===== src/rtl/exhaustive_stim_seq.sv =====
// Exhaustive stimulus sequencer: walks every IN_W-bit input vector in ascending order,
// samples the DUT response on the last hold cycle of each vector and folds it into a MISR.
module exhaustive_stim_seq #(
    parameter int                IN_W        = 5,
    parameter int                OUT_W       = 6,
    parameter int                HOLD        = 1,
    parameter int                REPEAT_LAST = 1,
    parameter int                SIG_W       = 16,
    parameter logic [SIG_W-1:0]  POLY        = SIG_W'(16'h1021)
) (
    input  logic              clk,
    input  logic              rst_n,
    input  logic              start,
    input  logic [OUT_W-1:0]  resp,
    output logic [IN_W-1:0]   stim,
    output logic              stim_valid,
    output logic              busy,
    output logic              done,
    output logic [SIG_W-1:0]  sig,
    output logic [IN_W:0]     vec_count
);

    localparam int               HW        = (HOLD > 1) ? $clog2(HOLD) : 1;
    localparam logic [HW-1:0]    HOLD_LAST = HW'(HOLD - 1);
    localparam logic [HW-1:0]    HOLD_ONE  = HW'(1);
    localparam logic [IN_W-1:0]  STIM_LAST = '1;
    localparam logic [IN_W-1:0]  STIM_ONE  = IN_W'(1);
    localparam logic [IN_W:0]    VC_ONE    = (IN_W + 1)'(1);

    typedef enum logic [1:0] {
        S_IDLE   = 2'd0,
        S_APPLY  = 2'd1,
        S_FINISH = 2'd2
    } state_t;

    state_t            state, state_n;
    logic [HW-1:0]     hold_cnt, hold_n;
    logic [IN_W-1:0]   stim_n;
    logic [SIG_W-1:0]  sig_n;
    logic [IN_W:0]     vc_n;
    logic              rep_flag, rep_n;
    logic [1:0]        rst_pipe;
    logic              run_ok;
    logic [SIG_W-1:0]  resp_ext;
    logic [SIG_W-1:0]  misr_next;

    // Reset release is re-timed to clk; starts are refused until it has propagated.
    always_ff @(posedge clk or negedge rst_n) begin
        if (!rst_n) begin
            rst_pipe <= 2'b00;
        end else begin
            rst_pipe <= {rst_pipe[0], 1'b1};
        end
    end

    assign run_ok = rst_pipe[1];

    always_comb begin
        resp_ext              = '0;
        resp_ext[OUT_W-1:0]   = resp;
    end

    assign misr_next = {sig[SIG_W-2:0], 1'b0}
                     ^ (sig[SIG_W-1] ? POLY : '0)
                     ^ resp_ext;

    always_ff @(posedge clk or negedge rst_n) begin
        if (!rst_n) begin
            state     <= S_IDLE;
            stim      <= '0;
            hold_cnt  <= '0;
            sig       <= '0;
            vec_count <= '0;
            rep_flag  <= 1'b0;
        end else begin
            state     <= state_n;
            stim      <= stim_n;
            hold_cnt  <= hold_n;
            sig       <= sig_n;
            vec_count <= vc_n;
            rep_flag  <= rep_n;
        end
    end

    always_comb begin
        state_n = state;
        stim_n  = stim;
        hold_n  = hold_cnt;
        sig_n   = sig;
        vc_n    = vec_count;
        rep_n   = rep_flag;
        case (state)
            S_IDLE: begin
                if (start && run_ok) begin
                    state_n = S_APPLY;
                    stim_n  = '0;
                    hold_n  = '0;
                    sig_n   = '0;
                    vc_n    = '0;
                    rep_n   = 1'b0;
                end
            end
            S_APPLY: begin
                if (hold_cnt == HOLD_LAST) begin
                    sig_n = misr_next;
                    vc_n  = vec_count + VC_ONE;
                    // stim saturates at all ones; the optional repeat reuses it once.
                    if (stim != STIM_LAST) begin
                        stim_n = stim + STIM_ONE;
                        hold_n = '0;
                    end else if ((REPEAT_LAST != 0) && !rep_flag) begin
                        rep_n  = 1'b1;
                        hold_n = '0;
                    end else begin
                        state_n = S_FINISH;
                    end
                end else begin
                    hold_n = hold_cnt + HOLD_ONE;
                end
            end
            S_FINISH: begin
                state_n = S_IDLE;
            end
            default: begin
                state_n = S_IDLE;
            end
        endcase
    end

    assign busy       = (state == S_APPLY);
    assign stim_valid = (state == S_APPLY);
    assign done       = (state == S_FINISH);

endmodule


===== config.mk =====
export PLATFORM = asap7
export DESIGN_NAME = exhaustive_stim_seq
export DESIGN_NICKNAME = d
export VERILOG_FILES = /design/src/rtl/exhaustive_stim_seq.sv
export SDC_FILE = /design/constraint.sdc
export NUM_CORES = 1
export LEC_CHECK = 0
export ABC_CLOCK_PERIOD_IN_PS = 315
export BUFFER_PORTS_ARGS = -buffer_cell BUFx2_ASAP7_75t_R
export CAP_MARGIN = 20
export CORE_ASPECT_RATIO = 0.7
export CORE_MARGIN = 1
export CORE_UTILIZATION = 51
export CORNER = BC
export DETAILED_ROUTE_END_ITERATION = 16
export PLACE_DENSITY = 0.83
export SETUP_SLACK_MARGIN = 50.0
export SLEW_MARGIN = 20
export SYNTH_ARGS = -nofsm -noshare
export SYNTH_HDL_FRONTEND = slang
export SYNTH_SLANG_ARGS = --single-unit
export TNS_END_PERCENT = 100

===== constraint.sdc =====
# times in ps, capacitances in fF
create_clock -name clk -period 315 [get_ports clk]
set_input_delay 63 -clock clk [delete_from_list [all_inputs] [get_ports clk]]
set_output_delay 63 -clock clk [all_outputs]
set_load 5 [all_outputs]

# --- Word level (Yosys, flattened, before mapping) ---
# Index checks and enable logic that the tools add are counted.
totals:
  ff_bits: 33
  in_bits: 9
  output_inout_bits: 30
  wordCells: 50
op_classes:
  addsub: 3
  eq_ne: 8
  n_mux: 22
  n_bitwise: 2
  reduce_logical: 8
op_table:
  columns: ["op", "count"]
  rows:
  - ["$mux 16", 2]
  - ["$pmux 16 s2", 1]
  - ["$xor 16x13->16", 1]
  - ["$xor 16x6->16", 1]
  - ["$mux 5", 3]
  - ["$mux 13", 1]
  - ["$mux 6", 2]
  - ["$pmux 6 s2", 1]
  - ["$reduce_and 4->1", 3]
  - ["$pmux 5 s2", 1]
  - ["$mux 2", 4]
  - ["$add 6x1->6 const B", 1]
  - ["$ne 2x2->1 const B", 3]
  - ["$add 5x1->5 const B", 1]
  - ["$ne 5x5->1 const B", 1]
  - ["$mux 1", 4]
  - ["$ne 2x1->1 const B", 2]
  - ["$pmux 1 s2", 2]
  - ["$pmux 2 s2", 1]
  - ["$reduce_and 3->1", 1]
  - ["$eq 2x1->1 const B", 1]
  - ["$eq 2x2->1 const B", 1]
  - ["$logic_not 2->1", 1]
  - ["$reduce_and 2->1", 1]
  - ["3 further kinds", 3]

# --- Longest topological paths before layout ---
# Gate-level depths: netlist of run 1.
logic_depth:
  word_depth: 5
  ltp_mapped: 6
  depth_no_buf: 4

# --- Worst setup path after synthesis of run 1 ---
# Ideal clock, no wire load.
synth_path:
  path_type: "register to output"
  startpoint: "reg state[0]"
  endpoint: "out stim_valid"
  arrival_time_ps: 126.4
  required_ps: 252.0
  setup_slack_ps: 125.6
  path_stages_with_launch: 6
  n_path_buf: 2
  path_cell_list: "DFFASRHQNx1 -> BUFx6f -> INVx5 -> NAND2x1 -> INVx2 -> BUFx2"
synth_between:
  elab_chain_len: 1
synth_rtl:
  columns: ["item", "line_no", "rtl"]
  rows:
  - ["from (decl)", "36", "state_t state, state_n;"]
  - ["from (signal assigned)", "76", "state <= state_n;"]
  - ["$eq 2x1->1", null, null]
  - ["to (decl)", "16", "output logic stim_valid,"]
# No other way between the ends.

# --- Final worst setup path of run 1 ---
layout_path:
  startpoint: "reg state[0]"
  endpoint: "out busy"
layout_between:
  elab_chain_len: 1
layout_rtl:
  columns: ["item", "line_no", "rtl"]
  rows:
  - ["$eq 2x1->1", "130", "assign busy = (state == S_APPLY);"]
  - ["to (decl)", "17", "output logic busy,"]
# No other way between the ends.

==> out/qor.json, run 1 <==
{
  "outcome": {
    "run_status": "finished, final reports clean"
  },
  "routing": {
    "vias_per_cell": 6.347,
    "antenna_left": 0,
    "route.vias.total": 1644,
    "routed_wl_um": 404,
    "drc": 0,
    "dr.first_iter.drc_count": 31,
    "first_pass_iters": 3,
    "wl_per_cell_um": 1.560
  },
  "global_routing": {
    "grt_pass1_vias": 1463,
    "gr-total-overflow": 0,
    "grt_start_max_net_pins": 33,
    "grt_use_total": 0.06756,
    "wire_length_of_the_first_global_routing_pass_um": 646
  },
  "floorplanning": {
    "die-area_um2": 75.06,
    "die_h_um": 7.555,
    "dieWidth_um": 9.935,
    "floorplan.core_area_um2": 42.57,
    "initial_core_util": 0.5281,
    "io_pins": 39,
    "placement_rows": 20
  },
  "layout": {
    "layout_commonest_cell": "BUFx2_ASAP7_75t_R",
    "layout-area-overhead-vs-synth_pct": 24.77,
    "layout.cells.most_common_list": "45 x BUFx2_ASAP7_75t_R, 33 x TIEHIx1_ASAP7_75t_R, 32 x INVx1_ASAP7_75t_R, 32 x DFFASRHQNx1_ASAP7_75t_R, 19 x AO32x1_ASAP7_75t_R",
    "nNetsFinal": 227,
    "diodes": 0,
    "layout-drive-gt1-share": 0.3151,
    "final_cell_area_um2": 28.05
  },
  "synthesis": {
    "yosys_warnings": 1,
    "synth.top_cells.by_area": "DFFASRHQNx1_ASAP7_75t_R 54%, AO32x1_ASAP7_75t_R 9.9%, INVx1_ASAP7_75t_R 6.2%",
    "synth_cells": 145,
    "synth_area_um2": 22.48,
    "synth_area_per_cell_um2": 0.1550,
    "postSynthRegisterBits": 32,
    "ys_seq_area_frac": 0.5396,
    "netlist-cell-type-count": 27,
    "synth_top_area_cell": "DFFASRHQNx1_ASAP7_75t_R",
    "yosysTopAreaCellShare": 0.5396
  },
  "timing": {
    "final_hold_viol_count": 0,
    "timing.fmax_mhz": 4047,
    "slew_violations": 0,
    "final-setup-viol-count": 0,
    "fin_crit_ps": 247.1,
    "min_period_over_period": 0.7845,
    "slew_headroom": 0.6729,
    "worst_pin_slew_ps": 104.7,
    "finClkSkew_ps": 2.572,
    "setup_tns_ps": 0,
    "rsz_0062_raised_after_global_routing": "no"
  },
  "pwr": {
    "pwr_density_cell_mw_per_mm2": 31310,
    "netSwitchingFraction": 0.4248,
    "seq_power_share": 0.359,
    "ir_worst_vdd_mv": 7.413,
    "power.static_leakage_nw": 12.15,
    "p_comb_frac": 0.534,
    "power_frac_clock": 0.106,
    "netSwitchingPower_mw": 0.3731,
    "power_report.internal_total_mw": 0.5052
  },
  "worst_setup_path": {
    "critical_path.max_fanout": 22,
    "worstPathRequired_ps": 252,
    "criticalPathCategory": "register to output port",
    "critPathSlowestCell": "DFFASRHQNx1_ASAP7_75t_R",
    "crit_path_start_kind": "register",
    "worst_ep_arrival_time_ps": 184,
    "end_kind": "output port",
    "cp_cell_sequence": "INVx5 -> NAND2x1 -> INVx2 -> BUFx2",
    "cpLargestDelayFamily": "buffers and inverters",
    "crit_path_max_incr_delay_ps": 55,
    "critPathBufInv": 3
  },
  "clock_network": {
    "cts-root-buf": "BUFx2_ASAP7_75t_R",
    "cts_hold_repair.buffers": 0,
    "maximum_buffer_depth_of_the_clock_tree": 2,
    "clkSlewWorstSetupHoldPaths_ps": 21,
    "cts_made_buffers": 5,
    "cts_resized": 0,
    "worst_skew_pair.late_latency_ps": 36,
    "tritoncts_clock_tree": "done",
    "cts_setup_buffers": 1,
    "numClockSinks": 32,
    "cts.htree.levels": 2
  },
  "run": {
    "max_cap_violation_count": 0
  },
  "placement": {
    "placedInstanceArea_um2": 27.10,
    "gp_routability_congestion": 0.5096,
    "place_hpwl_um": 303.4,
    "portBuffers": 38
  },
  "min_path": {
    "hp-class": "register to register"
  }
}
## power groups by stage
stage	Clock, mW	Sequential (mW)	Combinational, mW
floorplan	0	0.312	0.372
global placement	0	0.322	0.463
detailed placement	0	0.324	0.465
CTS	0.0944	0.317	0.469
global route	0.0985	0.319	0.487
finish	0.0934	0.316	0.469
## state kept, by name (all words and copies together) (netlist names)
name	flops
sig	16
vec_count	6
stim	5
rst_pipe	2
state	2
rep_flag	1
## logic make-up (layout without fill, tap and decap cells)
| logic type | count (synthesis) | after routing | synth area share |
|---|---|---|---|
| flip-flops | 32 | 32 | 0.5396 |
| AO/OA/AOI/OAI | 37 | 37 | 0.1881 |
| XOR/XNOR | 8 | 8 | 0.05707 |
| other | 1 | 33 | 0.001946 |
| AND/OR/NAND/NOR | 25 | 25 | 0.1083 |
| buffers and inverters | 42 | 84 | 0.1051 |
## per-layer routing
metal / up-vias / routed length [µm] / share of wire / GRT usage
M7: - / 0 / 0 / 0
M6: 0 / 0 / 0 / 0
M5: 0 / 17 / 0.042 / 0.02749
M4: 29 / 48 / 0.12 / 0.03154
M3: 114 / 191 / 0.47 / 0.1257
M2: 891 / 146 / 0.36 / 0.1506
M1: 610 / - / - / -
## synthesized netlist by cell type
master	count
OA21x2_ASAP7_75t_R	1
AO22x1_ASAP7_75t_R	1
NAND2x2_ASAP7_75t_R	1
TIEHIx1_ASAP7_75t_R	1
OA211x2_ASAP7_75t_R	4
AO21x1_ASAP7_75t_R	4
NAND2x1_ASAP7_75t_R	2
AND4x1_ASAP7_75t_R	3
AND2x2_ASAP7_75t_R	1
AO32x1_ASAP7_75t_R	19
OAI21x1_ASAP7_75t_R	5
XOR2x2_ASAP7_75t_R	1
XNOR2x2_ASAP7_75t_R	7
AO21x2_ASAP7_75t_R	1
NOR3x1_ASAP7_75t_R	1
BUFx2_ASAP7_75t_R	5
NOR2x1_ASAP7_75t_R	5
INVx1_ASAP7_75t_R	32
INVx2_ASAP7_75t_R	1
OR4x1_ASAP7_75t_R	5
AOI21x1_ASAP7_75t_R	1
AO221x2_ASAP7_75t_R	1
DFFASRHQNx1_ASAP7_75t_R	32
BUFx6f_ASAP7_75t_R	3
AND3x1_ASAP7_75t_R	1
INVx5_ASAP7_75t_R	1
OR3x1_ASAP7_75t_R	6
## area by class of cell
type	count	area, µm²
Multi-Input combinational cell	70	7.946
Fill cell	239	14.52
Clock buffer	8	0.6853
Tie cell	33	1.443
Tap cell	40	1.166
Sequential cell	32	12.13
Timing Repair Buffer	42	3.120
Inverter	34	1.560
## path summary, 6_finish.rpt
check,from,to,slack [ps],depth (start not counted)
worst max-delay path,state[0],busy,68,4
worst min-delay path,rst_pipe[0],rst_pipe[1],32,1
worst max register to register,state[0],stim[1],139,4
worst min register to register,rst_pipe[0],rst_pipe[1],32,1
max in group asynchronous,rst_n,sig[3],251,1
min in group asynchronous,rst_n,sig[5],38,1
## metrics by stage
stage                 util  std cells  power (mW)  worst slack [ps]  hold slack, ps
finish              0.6589        259      0.8783             67.89           31.67
global route        0.6589        259      0.9042             62.63           32.00
CTS                 0.6548        257      0.8804             54.57           32.00
detailed placement  0.6366        248      0.7887             85.50           31.87
global placement    0.6366        248      0.7842             89.53           31.00
floorplan                -        177      0.6844             125.6           30.83
(Power assumes the default switching activity.)
==> inputs of run 2 (changes only) <==
ABC_CLOCK_PERIOD_IN_PS = 230   (was 315)
clock period = 230 ps   (was 315 ps; I/O delays follow)
==> out/qor.json, run 2 (same netlist as run 1, synthesis figures left out) <==
{
  "global_routing": {
    "grt_use_total": 0.07437,
    "grt_pass1_vias": 1583,
    "wire_length_of_the_first_global_routing_pass_um": 710,
    "gr-total-overflow": 0,
    "grt_start_max_net_pins": 33
  },
  "layout": {
    "layout-area-overhead-vs-synth_pct": 33.85,
    "nNetsFinal": 243,
    "top_regs": "sig (16), vec_count (6), stim (5)",
    "registers.top_by_ff_count": "sig",
    "layout_commonest_cell": "BUFx2_ASAP7_75t_R",
    "largest_register_ffs": 16,
    "diodes": 0,
    "layout-drive-gt1-share": 0.3660,
    "filler_cell_count": 224,
    "layout.cells.most_common_list": "40 x BUFx2_ASAP7_75t_R, 33 x TIEHIx1_ASAP7_75t_R, 32 x INVx1_ASAP7_75t_R, 32 x DFFASRHQNx1_ASAP7_75t_R, 19 x AO32x1_ASAP7_75t_R",
    "final-instance-count-excl-fill": 275
  },
  "timing": {
    "fin_crit_ps": 193.2,
    "rsz_0062_raised_after_global_routing": "yes",
    "slew_headroom": 0.6633,
    "min_period_over_period": 0.8399,
    "timing.fmax_mhz": 5177,
    "final_hold_viol_count": 0,
    "final-setup-viol-count": 0,
    "finClkSkew_ps": 3.909,
    "slew_violations": 0,
    "timing.final.ws_setup_ps": 36.83,
    "worst_pin_slew_ps": 107.7,
    "setup_tns_ps": 0
  },
  "floorplanning": {
    "die_h_um": 7.555,
    "placement_rows": 20,
    "die-area_um2": 75.06,
    "initial_core_util": 0.5281,
    "dieWidth_um": 9.935,
    "floorplan.core_area_um2": 42.57,
    "io_pins": 39
  },
  "clock_network": {
    "worst_skew_pair.late_latency_ps": 38,
    "cts.htree.levels": 2,
    "cts-root-buf": "BUFx2_ASAP7_75t_R",
    "maximum_buffer_depth_of_the_clock_tree": 2,
    "cts_hold_repair.buffers": 0,
    "clkSlewWorstSetupHoldPaths_ps": 25,
    "cts_made_buffers": 5,
    "numClockSinks": 32,
    "tritoncts_clock_tree": "done"
  },
  "min_path": {
    "hp-class": "primary input to asynchronous set/reset pin"
  },
  "placement": {
    "gp_routability_congestion": 0.4983,
    "dpl_worst_slack_ps": 48.47,
    "portBuffers": 38,
    "post-place-cells": 250,
    "place_hpwl_um": 305.8
  },
  "routing": {
    "drc": 0,
    "vias_per_cell": 6.462,
    "routed_wl_um": 464,
    "first_pass_iters": 3,
    "antenna_left": 0,
    "route.vias.total": 1777,
    "wl_per_cell_um": 1.687,
    "dr.first_iter.drc_count": 44
  },
  "worst_setup_path": {
    "worst_ep_arrival_time_ps": 147,
    "timing.critical_path.mode_cell": "BUFx6f_ASAP7_75t_R",
    "critPathSlowestCell": "DFFASRHQNx1_ASAP7_75t_R",
    "critical_path.reg2reg.endpoint": "sig[14]",
    "cp_num_cells": 3,
    "end_kind": "output port",
    "criticalPathCategory": "register to output port",
    "worstReg2RegStart": "state[0]",
    "crit_path_max_incr_delay_ps": 60,
    "cpLargestDelayFamily": "flip-flops",
    "cp_cell_sequence": "BUFx6f -> AND2x4 -> BUFx6f",
    "critPathBufInv": 2,
    "worst_setup_path_endpoint": "done",
    "reg2reg_slack_ps": 58,
    "startpoint": "state[0]",
    "worstPathRequired_ps": 184,
    "critical_path.max_fanout": 3,
    "crit_path_start_kind": "register",
    "rr_worst_depth": 5
  },
  "pwr": {
    "netSwitchingPower_mw": 0.5420,
    "p_comb_frac": 0.571,
    "power_total_mw": 1.284,
    "power_report.internal_total_mw": 0.7416,
    "power_frac_clock": 0.110,
    "seq_power_share": 0.319,
    "ir_worst_vdd_mv": 12.19,
    "power.static_leakage_nw": 14.32,
    "pwr_density_cell_mw_per_mm2": 42660,
    "netSwitchingFraction": 0.4223
  },
  "run": {
    "max_cap_violation_count": 0
  },
  "outcome": {
    "run_status": "finished, final reports clean"
  }
}
==> run 2: changes by cell type in the layout (fill, tap and decap cells not counted), sizes merged <==
cell / previous run / this run
AO21: 5 / 6
BUF: 50 / 59
INV: 34 / 37
NAND2: 3 / 6
==> run 2: worst min path at each step <==
stage | endpoint | slack, ps | start | cells past startpoint
global placement | rst_pipe[1] | 31 | rst_pipe[0] | 1
CTS | sig[14] | 21 | rst_n | 1
finish | sig[14] | 19 | rst_n | 1
global route | sig[14] | 18 | rst_n | 1
detailed placement | rst_pipe[1] | 31 | rst_pipe[0] | 1
floorplan | rep_flag | 29 | rst_n | 0
==> run 2: layout make-up <==
| type | instances | area, µm² | share of cell area |
|---|---|---|---|
| Sequential cell | 32 | 12.13 | 0.4031 |
| Multi-Input combinational cell | 74 | 8.602 | 0.2859 |
| Timing Repair Buffer | 53 | 4.359 | 0.1449 |
| Inverter | 34 | 1.575 | 0.05233 |
| Tie cell | 33 | 1.443 | 0.04797 |
| Tap cell | 40 | 1.166 | 0.03876 |
| Clock buffer | 6 | 0.5978 | 0.01986 |
| Clock inverter | 2 | 0.1604 | 0.005329 |
| Timing Repair inverter | 1 | 0.05832 | 0.001938 |
==> run 2: layer usage <==
metal / vias up / global-route usage / wire length [µm]
M6: 0 / 0 / 0
M4: 30 / 0.03480 / 67
M1: 647 / - / -
M3: 174 / 0.1430 / 225
M2: 926 / 0.1624 / 156
M5: 0 / 0.02749 / 15
M7: - / 0 / 0
==> run 2: stage by stage <==
stage	util	area, µm²	hold slack [ps]
after global placement	0.6408	27.28	30.93
after floorplan	-	23.88	29.10
after global routing	0.7068	30.09	18.46
after CTS	0.6873	29.26	21.05
final	0.7068	30.09	18.51
after detailed placement	0.6408	27.28	31.37
==> run 2: power groups by stage <==
stage | Clock [mW] | Combinational (mW) | Sequential [mW]
floorplan | 0 | 0.510 | 0.428
global placement | 0 | 0.639 | 0.436
detailed placement | 0 | 0.643 | 0.438
CTS | 0.142 | 0.701 | 0.416
global route | 0.148 | 0.759 | 0.414
finish | 0.141 | 0.733 | 0.409
==> run 2: what timing repair did <==
item	4_1_cts	5_1_grt
endpoints found under the hold margin	0	0
setup endpoints to repair	7	25
setup buffers	9	3
gates cloned	1	4
pin swaps	1	2
gates resized for setup	12	5
==> inputs of run 3 (changes only) <==
ABC_CLOCK_PERIOD_IN_PS = 170   (was 230)
CORE_UTILIZATION = 49   (was 51)
clock period = 170 ps   (was 230 ps; I/O delays follow)
==> out/qor.json, run 3 (same netlist as run 1, synthesis figures left out) <==
{
  "floorplanning": {
    "initial_core_util": 0.5174,
    "die_h_um": 7.667,
    "die-area_um2": 77.41,
    "placement_rows": 20,
    "dieWidth_um": 10.10,
    "floorplan.core_area_um2": 43.45,
    "io_pins": 39
  },
  "worst_setup_path": {
    "criticalPathCategory": "register to register",
    "worst_ep_arrival_time_ps": 203,
    "critical_path.reg2reg.endpoint": "vec_count[5]",
    "end_kind": "register",
    "rr_worst_depth": 7,
    "worstReg2RegStart": "state[0]",
    "critical_path.max_fanout": 5,
    "crit_path_start_kind": "register",
    "reg2reg_slack_ps": -8,
    "worstPathRequired_ps": 196,
    "startpoint": "state[0]"
  },
  "clock_network": {
    "cts_made_buffers": 5,
    "clkSlewWorstSetupHoldPaths_ps": 26,
    "maximum_buffer_depth_of_the_clock_tree": 2,
    "cts-root-buf": "BUFx2_ASAP7_75t_R",
    "worst_skew_pair.late_latency_ps": 39,
    "numClockSinks": 32,
    "tritoncts_clock_tree": "done",
    "cts.htree.levels": 2
  },
  "pwr": {
    "power_total_mw": 2.075,
    "ir_worst_vdd_mv": 18.95,
    "power.static_leakage_nw": 18.99,
    "pwr_density_cell_mw_per_mm2": 60220
  },
  "routing": {
    "first_pass_iters": 3,
    "routed_wl_um": 567,
    "drc": 0,
    "dr.first_iter.drc_count": 35,
    "wl_per_cell_um": 1.817,
    "vias_per_cell": 6.423,
    "route.vias.total": 2004,
    "antenna_left": 0
  },
  "layout": {
    "largest_register_ffs": 16,
    "layout-area-overhead-vs-synth_pct": 53.24,
    "layout-drive-gt1-share": 0.4816,
    "layout.cells.most_common_list": "68 x BUFx3_ASAP7_75t_R, 33 x TIEHIx1_ASAP7_75t_R, 32 x DFFASRHQNx1_ASAP7_75t_R",
    "final_cell_area_um2": 34.45,
    "layout_commonest_cell": "BUFx3_ASAP7_75t_R",
    "final-instance-count-excl-fill": 312,
    "registers.top_by_ff_count": "sig",
    "nNetsFinal": 280,
    "top_regs": "sig (16), vec_count (6), stim (5)",
    "diodes": 0
  },
  "placement": {
    "post-place-cells": 255,
    "place_hpwl_um": 318,
    "placedInstanceArea_um2": 27.80,
    "portBuffers": 38,
    "gp_routability_congestion": 0.4949
  },
  "timing": {
    "min_period_over_period": 1.045,
    "timing.final.ws_setup_ps": -7.604,
    "slew_headroom": 0.6715,
    "final-setup-viol-count": 11,
    "timing.fmax_mhz": 5631,
    "rsz_0062_raised_after_global_routing": "yes",
    "worst_pin_slew_ps": 105.1,
    "fin_crit_ps": 177.6,
    "slew_violations": 0,
    "final_hold_viol_count": 0,
    "finClkSkew_ps": 3.712
  },
  "global_routing": {
    "grt_use_total": 0.08165,
    "grt_pass1_vias": 1749,
    "gr-total-overflow": 0,
    "wire_length_of_the_first_global_routing_pass_um": 805,
    "grt_start_max_net_pins": 33
  },
  "run": {
    "max_cap_violation_count": 0
  },
  "outcome": {
    "failed_checks": "negative setup slack",
    "run_status": "finished with violations"
  },
  "min_path": {
    "hp-class": "primary input to asynchronous set/reset pin"
  }
}
## run 3: cell count changes in the layout (fill, tap and decap cells not counted)
cell,delta
BUFx4f_ASAP7_75t_R,+3
NOR2x2_ASAP7_75t_R,+1
NOR2x1_ASAP7_75t_R,-1
BUFx2_ASAP7_75t_R,-27
BUFx6f_ASAP7_75t_R,+8
INVx1_ASAP7_75t_R,-6
INVx3_ASAP7_75t_R,+1
AND2x4_ASAP7_75t_R,-1
AND2x2_ASAP7_75t_R,+1
INVx4_ASAP7_75t_R,+1
OR4x1_ASAP7_75t_R,-1
OR4x2_ASAP7_75t_R,+1
BUFx3_ASAP7_75t_R,+54
INVx2_ASAP7_75t_R,+3
## run 3: timing repair
action | 4_1_cts | 5_1_grt
setup buffers | 34 | 11
pin swaps | 7 | 16
resized for setup | 57 | 12
setup endpoints to repair | 60 | 60
gates cloned | 0 | 4
hold buffers | 0 | 0
## run 3: area by class of cell
cell class	instances	area, µm²
timing repair buffer	91	8.631
sequential	32	12.13
multi-input combinational	74	8.617
tap	40	1.166
tie	33	1.443
inverter	34	1.706
clock buffer	6	0.5978
fill	181	8.996
clock inverter	2	0.1604
## run 3: report_power, final
part           switching [mW]  internal [mW]  total, mW
sequential             0.0769          0.473      0.550
clock                   0.109         0.0863      0.195
combinational           0.633          0.698       1.33
total                   0.818           1.26       2.07
## run 3: layer usage
layer	share of wire	vias to the layer above	routed length, µm	track usage
M1	-	721	-	-
M3	0.50	182	282	0.1584
M6	0	0	0	0
M7	0	-	0	0
M5	0.028	0	16	0.02357
M2	0.34	1072	194	0.1871
M4	0.13	29	74	0.03367
## run 3: worst max-delay path by stage
stage          cells after the start            to  slack [ps]
2_1_floorplan                      6       stim[1]          13
3_3_place_gp                       4       stim[1]          15
3_5_place_dp                       4       stim[1]          13
4_1_cts                            5          busy          -4
5_1_grt                            7  vec_count[5]         -12
6_report                           7  vec_count[5]          -8
## run 3: metrics by stage
stage | TNS (ps) | hold slack (ps) | utilization | worst slack (ps)
after floorplan | 0 | 17.10 | - | 13.14
after global placement | 0 | 31.03 | 0.6399 | 14.52
after detailed placement | 0 | 31.23 | 0.6399 | 13.34
after CTS | -14.75 | 10.34 | 0.7523 | -4.258
after global routing | -145.7 | 7.771 | 0.7930 | -12.08
final | -47.43 | 6.576 | 0.7930 | -7.604
## run 3: worst max-delay path: stages, from the launching register on
cell                     delay [ps]
DFFASRHQNx1_ASAP7_75t_R          46
BUFx3_ASAP7_75t_R                17
INVx5_ASAP7_75t_R                 5
BUFx3_ASAP7_75t_R                13
BUFx6f_ASAP7_75t_R               12
AO21x2_ASAP7_75t_R               27
OA211x2_ASAP7_75t_R              33
OAI21x1_ASAP7_75t_R               9
